File: src/rtl/shared_bus_arbiter.sv
// rtl/shared_bus_arbiter.sv - round-robin burst arbiter and tri_buf sequencer for a 4-requester shared bus
module shared_bus_arbiter #(
    parameter int LEN_W       = 4,
    parameter int TURN_CYCLES = 1
) (
    input  logic               i_clk,
    input  logic               i_reset,
    input  logic [3:0]         i_req,
    input  logic [4*LEN_W-1:0] i_req_len,
    input  logic               i_bus_ready,
    output logic [3:0]         o_gnt,
    output logic [1:0]         o_sel,
    output logic [3:0]         o_drv_en,
    output logic [3:0]         o_beat_ack,
    output logic               o_last_beat,
    output logic               o_busy
);

    typedef enum logic [1:0] {
        ST_IDLE = 2'd0,
        ST_XFER = 2'd1,
        ST_TURN = 2'd2
    } state_t;

    localparam logic [1:0] TURN_LAST = 2'((TURN_CYCLES > 0) ? TURN_CYCLES - 1 : 0);

    state_t           r_state;
    state_t           w_next_state;
    logic [3:0]       r_gnt;
    logic [1:0]       r_sel;
    logic [1:0]       r_rr_ptr;
    logic [LEN_W-1:0] r_beat_cnt;
    logic [LEN_W-1:0] r_len_q;
    logic [1:0]       r_turn_cnt;

    logic             w_any_req;
    logic [1:0]       w_winner;
    logic [1:0]       w_scan_idx;
    logic [LEN_W-1:0] w_winner_len;
    logic             w_is_last;
    logic             w_burst_done;

    // Scan starts at the round-robin pointer so the previous owner goes to the back of the line.
    always_comb begin
        w_any_req  = 1'b0;
        w_winner   = 2'd0;
        w_scan_idx = 2'd0;
        for (int i = 0; i < 4; i++) begin
            w_scan_idx = r_rr_ptr + 2'(i);
            if (!w_any_req && i_req[w_scan_idx]) begin
                w_any_req = 1'b1;
                w_winner  = w_scan_idx;
            end
        end
    end

    assign w_winner_len = i_req_len[w_winner*LEN_W +: LEN_W];
    assign w_is_last    = (r_beat_cnt == r_len_q);
    assign w_burst_done = (r_state == ST_XFER) && i_bus_ready && w_is_last;

    always_ff @(posedge i_clk) begin
        if (i_reset) begin
            r_state <= ST_IDLE;
        end else begin
            r_state <= w_next_state;
        end
    end

    always_comb begin
        w_next_state = r_state;
        case (r_state)
            ST_IDLE: if (w_any_req) w_next_state = ST_XFER;
            ST_XFER: if (w_burst_done) w_next_state = (TURN_CYCLES > 0) ? ST_TURN : ST_IDLE;
            ST_TURN: if (r_turn_cnt == TURN_LAST) w_next_state = ST_IDLE;
            default: w_next_state = ST_IDLE;
        endcase
    end

    always_ff @(posedge i_clk) begin
        if (i_reset) begin
            r_gnt      <= 4'd0;
            r_sel      <= 2'd0;
            r_rr_ptr   <= 2'd0;
            r_beat_cnt <= '0;
            r_len_q    <= '0;
            r_turn_cnt <= 2'd0;
        end else begin
            case (r_state)
                ST_IDLE: begin
                    r_turn_cnt <= 2'd0;
                    if (w_any_req) begin
                        r_gnt      <= 4'b0001 << w_winner;
                        r_sel      <= w_winner;
                        r_len_q    <= w_winner_len;
                        r_beat_cnt <= '0;
                    end
                end
                ST_XFER: begin
                    if (i_bus_ready) begin
                        if (w_is_last) begin
                            r_gnt      <= 4'd0;
                            r_rr_ptr   <= r_sel + 2'd1;
                            r_turn_cnt <= 2'd0;
                        end else begin
                            r_beat_cnt <= r_beat_cnt + 1'b1;
                        end
                    end
                end
                ST_TURN: r_turn_cnt <= r_turn_cnt + 2'd1;
                default: r_gnt <= 4'd0;
            endcase
        end
    end

    // Drivers are only ever enabled in XFER, so the turnaround gap keeps tri_bufs from overlapping.
    always_comb begin
        o_gnt       = r_gnt;
        o_sel       = r_sel;
        o_drv_en    = (r_state == ST_XFER) ? r_gnt : 4'd0;
        o_beat_ack  = o_drv_en & {4{i_bus_ready}};
        o_last_beat = w_burst_done;
        o_busy      = (r_state != ST_IDLE);
    end

endmodule

File: config.mk
export PLATFORM = asap7
export DESIGN_NAME = shared_bus_arbiter
export DESIGN_NICKNAME = d
export VERILOG_FILES = /design/src/rtl/shared_bus_arbiter.sv
export SDC_FILE = /design/constraint.sdc
export NUM_CORES = 1
export LEC_CHECK = 0
export ABC_AREA = 1
export ABC_CLOCK_PERIOD_IN_PS = 905
export BUFFER_PORTS_ARGS = -buffer_cell BUFx2_ASAP7_75t_R
export CAP_MARGIN = 15
export CORE_MARGIN = 2
export CORE_UTILIZATION = 60
export CORNER = WC
export CTS_CLUSTER_DIAMETER = 40
export DETAILED_ROUTE_END_ITERATION = 10
export PLACE_DENSITY = 0.86
export SLEW_MARGIN = 20
export SYNTH_ARGS = -nofsm -noshare
export SYNTH_HDL_FRONTEND = slang
export SYNTH_SLANG_ARGS = --single-unit
File: constraint.sdc
# times in ps, capacitances in fF
create_clock -name i_clk -period 905 [get_ports i_clk]
set_input_delay 181 -clock i_clk [delete_from_list [all_inputs] [get_ports i_clk]]
set_output_delay 181 -clock i_clk [all_outputs]
set_load 1 [all_outputs]
## Word level (Yosys, flattened, before mapping)

Cells that the tools add are included.

- Multiplexer cells: 32
- $add $sub $neg: 6
- Reductions and logical operators: 19
- Shifts and indexed selects: 2
- Magnitude comparators: 4
- Bitwise gates (word level): 2
- Eq/ne operators: 9

Operator list:

| operator | number |
|---|---|
| 4-bit 2-to-1 mux | 7 |
| 2-bit 2-to-1 mux | 9 |
| 16-bit by 5-bit indexed part select with 4-bit output | 1 |
| 2-bit by 3-bit less-than comparator with 1-bit output, second input constant | 4 |
| 2-bit != test, second input constant | 6 |
| 2-bit case mux with 3 select lines | 2 |
| 4-bit case mux with 3 select lines | 1 |
| 3-bit AND reduction | 3 |
| 1-bit binary-select mux with 2-bit select | 4 |
| 1-bit 2-to-1 mux | 8 |
| 4-bit case mux with 2 select lines | 1 |
| 4-bit AND reduction | 2 |
| 2-bit by 1-bit adder with 2-bit output, second input constant | 3 |
| 1-bit logical AND | 5 |
| 2-bit adder, second input constant | 2 |
| 4-bit by 1-bit adder with 4-bit output, second input constant | 1 |
| 4-bit bitwise AND | 1 |
| 4-bit equality test | 1 |
| 2-bit logical NOT | 2 |
| 2-bit nonzero test | 2 |
| 1-bit by 2-bit left shift with 4-bit output, first input constant | 1 |
| 1-bit logical NOT | 3 |
| 3-bit nonzero test | 1 |
| 2-bit by 1-bit equality test with 1-bit output, second input constant | 1 |
| other kinds (3) | 3 |

- Flip-flop bits (word level): 20
- Output and inout bits: 16
- Word-level logic and storage cells: 81

## Logic depth before layout (Yosys ltp)

- Word-level depth: 15
- Depth in mapped cells: 13
- Gate-level depth less buffers: 11

## Least setup slack after synthesis

Ideal clock, no wire load.

- Kind: input-to-reg
- Start: in i_req[2]
- End: reg r_gnt[1] (netlist: o_gnt[1])
- Data arrival time: 502.1 ps
- Stages on the path: 10
- Path buffers: 2
- Path slack: 372.9 ps
- Required time: 875.1 ps
- Path through: INVx1 NOR2x2 OAI21x1 NAND2x2 OAI21x1 BUFx6f OAI21x1 BUFx6f OR3x1 AOI21x1

- Word-level cells in the longest chain between the ends: 15

Ends and longest elaborated chain:

| element | line | source |
|---|---|---|
| from (decl) | 8 | `input logic [3:0] i_req,` |
| 1-bit binary-select mux with 2-bit select | 50 | `if (!w_any_req && i_req[w_scan_idx]) begin` |
| 1-bit 2-to-1 mux (not written as such) | 50 |  |
| 1-bit 2-to-1 mux | 50 |  |
| 1-bit logical NOT | 50 |  |
| 1-bit logical AND | 50 |  |
| 1-bit 2-to-1 mux | 50 |  |
| 1-bit logical NOT | 50 |  |
| 1-bit logical AND | 50 |  |
| 1-bit 2-to-1 mux | 50 |  |
| 1-bit logical NOT | 50 |  |
| 1-bit logical AND | 50 |  |
| 2-bit 2-to-1 mux | 50 |  |
| 1-bit by 2-bit left shift with 4-bit output | 92 | `r_gnt <= 4'b0001 << w_winner;` |
| 4-bit 2-to-1 mux | 91 | `if (w_any_req) begin` |
| 4-bit case mux with 3 select lines | 88 | `case (r_state)` |
| to (signal assigned) | 92 |  |
| to (decl) | 29 | `logic [3:0] r_gnt;` |

Several ways; a longest one is shown, not always the timed one. The select of a mux whose other input is x is not followed.
A chain may end at the register's enable or synchronous reset.

## Final worst setup path

- Start: reg r_rr_ptr[0]
- End: reg r_sel[0] (netlist: o_sel[0])

- Word-level cells in the longest chain between the ends: 13

Ends and longest elaborated chain:

| element | line | source |
|---|---|---|
| from (decl) | 31 | `logic [1:0] r_rr_ptr;` |
| from (signal assigned) | 102 | `r_rr_ptr <= r_sel + 2'd1;` |
| branches (longest 13 deep; another with 2-bit by 1-bit adder with 2-bit output) | - |  |
| to (signal assigned) | 93 | `r_sel <= w_winner;` |
| to (decl) | 30 | `logic [1:0] r_sel;` |

Several ways; the timed one is not identified. The select of a mux whose other input is x is not followed.

==> flow_metrics.env <==
export IMPL_reg2reg_to="o_sel[0]$_SDFFE_PP0P_"
export IMPL_ff2ff_setup_slack_ps=265
export IMPL_cts_buffers=3
export IMPL_drive_above_1_share=0.301
export IMPL_row_count=23
export IMPL_ys_seq_elements=20
export IMPL_finalSetupViolCount=0
export IMPL_worstMarginPinSlew_ps=175
export IMPL_reg2regPathDepth=9
export IMPL_critPathLaunch="r_rr_ptr[0]$_SDFFE_PP0P_"
export IMPL_initial_utilization=0.642
export IMPL_grt_setup_unrepaired="false"
export IMPL_finalCritPeriodShare=0.707
export IMPL_clock_path_buffers=2
export IMPL_critPathArrivalTime_ps=692
export IMPL_nNetsFinal=281
export IMPL_numPortBuffers=38
export IMPL_die_x_um=10.6
export IMPL_yosysTopAreaCell="DFFHQNx1"
export IMPL_power_density_nw_per_um2=5200
export IMPL_track_usage=0.0538
export IMPL_postCtsSetupBuffers=0
export IMPL_synthToLayoutAreaGrowth_pct=12.5
export IMPL_netlist_top_cells_area="DFFHQNx1, NAND2x1, OAI21x1, AOI21x1, NAND3x1"
export IMPL_end_kind="register"
export IMPL_yosysTopAreaCellShare=0.226
export IMPL_gp_congestion=0.510
export IMPL_timing_fmax_ghz=1.56
export IMPL_dp_cells=299
export IMPL_synth_cells=226
export IMPL_grt_pass1_wl_um=799
export IMPL_cp_start_kind="register"
export IMPL_path_clk_slew_ps=50
export IMPL_peakVddDrop_mv=2.14
export IMPL_diodes=0
export IMPL_hold_buffers=0
export IMPL_clockRootBuffer="BUFx2"
export IMPL_r2r_start="r_rr_ptr[0]$_SDFFE_PP0P_"
export IMPL_cts_resized=0
export IMPL_synth_fp_nets=249
export IMPL_drt_total_wl_um=485
export IMPL_seqCellArea_sq_um=5.83
export IMPL_drv_cap=0
export IMPL_endpoint="o_sel[0]$_SDFFE_PP0P_"
export IMPL_layout_setup_ws_ps=265
export IMPL_synthTopCellsByCount="NAND2x1, INVx1, DFFHQNx1"
export IMPL_drtAntennaViolNets=0
export IMPL_cts_tree="built"
export IMPL_synth_seq_area_share=0.226
export IMPL_worstPathMaxFanout=11
export IMPL_ys_async_sr_fraction=0
export IMPL_clk_latency_ps=67
export IMPL_grt_pass1_vias=1762
export IMPL_fin_skew_ps=5.80
export IMPL_min_period_ps=640
export IMPL_dp_final_hpwl_um=417
export IMPL_final_cells=302
export IMPL_setup_tns_final_ps=0
export IMPL_core_sq_um=40.2
export IMPL_status="complete, no violations"
export IMPL_h_tree_depth=1
export IMPL_yosys_warnings=1
export IMPL_grt_overflow_total=0
export IMPL_synth_area_sq_um=25.8
export IMPL_hp_class="register to register"
export IMPL_dpl_worst_slack_ps=210
export IMPL_slew_headroom=0.453
export IMPL_syn_area_per_cell_sq_um=0.114
export IMPL_clock_sinks=20
export IMPL_drt_first_pass_iters=2
export IMPL_wl_per_cell_um=1.61
export IMPL_path_class="register to register"
export IMPL_min_delay_start="o_gnt[3]$_SDFFE_PP0P_"
export IMPL_dieHeight_um=10.6
export IMPL_multi_input_area_sq_um=17.3
export IMPL_io_pins=39
export IMPL_grt_max_degree=13
export IMPL_leakagePower_uw=0.331
export IMPL_drc=0
export IMPL_via_count=1898
export IMPL_die_area_sq_um=112
export IMPL_fill_cells=226
export IMPL_yosysUniqueCellTypes=24
export IMPL_synth_most_common_cell="NAND2x1"
export IMPL_hold_viol_final=0
export IMPL_drv_slew=0
export IMPL_synth_flop_cell="DFFHQNx1"
export IMPL_dr_first_iter_drc_count=23
export IMPL_via_per_inst=6.28
export IMPL_required_ps=957
==> worst min-delay path by stage <==
stage / depth (start not counted) / endpoint / slack [ps]
global placement: 3 / o_gnt[3]$_SDFFE_PP0P_ / 101
floorplan: 2 / r_len_q[2]$_SDFFE_PP0P_ / 97
global route: 3 / o_gnt[3]$_SDFFE_PP0P_ / 106
CTS: 2 / r_len_q[2]$_SDFFE_PP0P_ / 101
detailed placement: 2 / r_len_q[2]$_SDFFE_PP0P_ / 102
finish: 3 / o_gnt[3]$_SDFFE_PP0P_ / 101
==> critical path, stage by stage (launching register included) <==
cell and delay (ps):
DFFHQNx1 116, BUFx6f 48, BUFx4f 39, NOR2x2 23, OAI21x1 41, NAND2x2 36
OAI21x1 90, OAI21x1 110, NAND2x1 63, OA211x2 52
==> per-layer routing <==
layer / wire [um] / vias up / global-route usage / share of wire
M1: - / 790 / - / -
M2: 196 / 991 / 0.120 / 0.40
M3: 229 / 101 / 0.106 / 0.47
M4: 45 / 16 / 0.0254 / 0.093
M5: 13 / 0 / 0.00857 / 0.027
M6: 0 / 0 / 0 / 0
M7: 0 / - / 0 / 0
==> flip-flops by register name, summed over array words and instances (netlist names) <==
register	cells
r_state	2
r_len_q	4
r_rr_ptr	2
r_beat_cnt	4
o_sel	2
o_gnt	4
r_turn_cnt	2
==> logic make-up after synthesis <==
family	after synthesis	synth area share
compound gates	55	0.238
buf+inv	43	0.105
flops	20	0.226
xor+xnor	7	0.0435
simple gates	101	0.388
==> power breakdown <==
group          switching (uW)  internal (uW)
sequential               5.47           31.5
combinational            65.5           39.8
clock                    5.75           2.69
total                    76.7           74.0
==> area by class of cell <==
class                           count  share of cell area
Clock buffer                        3             0.00753
Inverter                           30              0.0462
Multi-Input combinational cell    163               0.595
Sequential cell                    20               0.201
Tap cell                           46              0.0462
Timing Repair Buffer               40               0.104
==> per-stage QoR <==
step                area [sq um]   util  hold WS (ps)  power, uW
CTS                         29.1  0.722           101        152
floorplan                   25.8      -          96.6        134
detailed placement          28.8  0.717           102        144
global placement            28.6  0.710           101        141
finish                      29.1  0.722           101        151
global route                29.1  0.722           106        157
==> placed cells by master, fill, tap and decap left out <==
cell type / n
AO21x1: 4
INVx2: 2
NAND2x2: 2
DFFHQNx1: 20
AND3x1: 15
AO22x1: 1
NOR2x1: 19
OAI21x1: 18
OA21x2: 11
NAND2x1: 37
AND2x2: 6
NAND3x1: 11
XNOR2x2: 6
XOR2x2: 1
OA211x2: 4
BUFx2: 41
NOR2x2: 2
NOR3x1: 2
AOI21x1: 17
INVx1: 28
BUFx6f: 1
BUFx4f: 1
OR3x1: 7
Power figures use the tool's default switching activity.
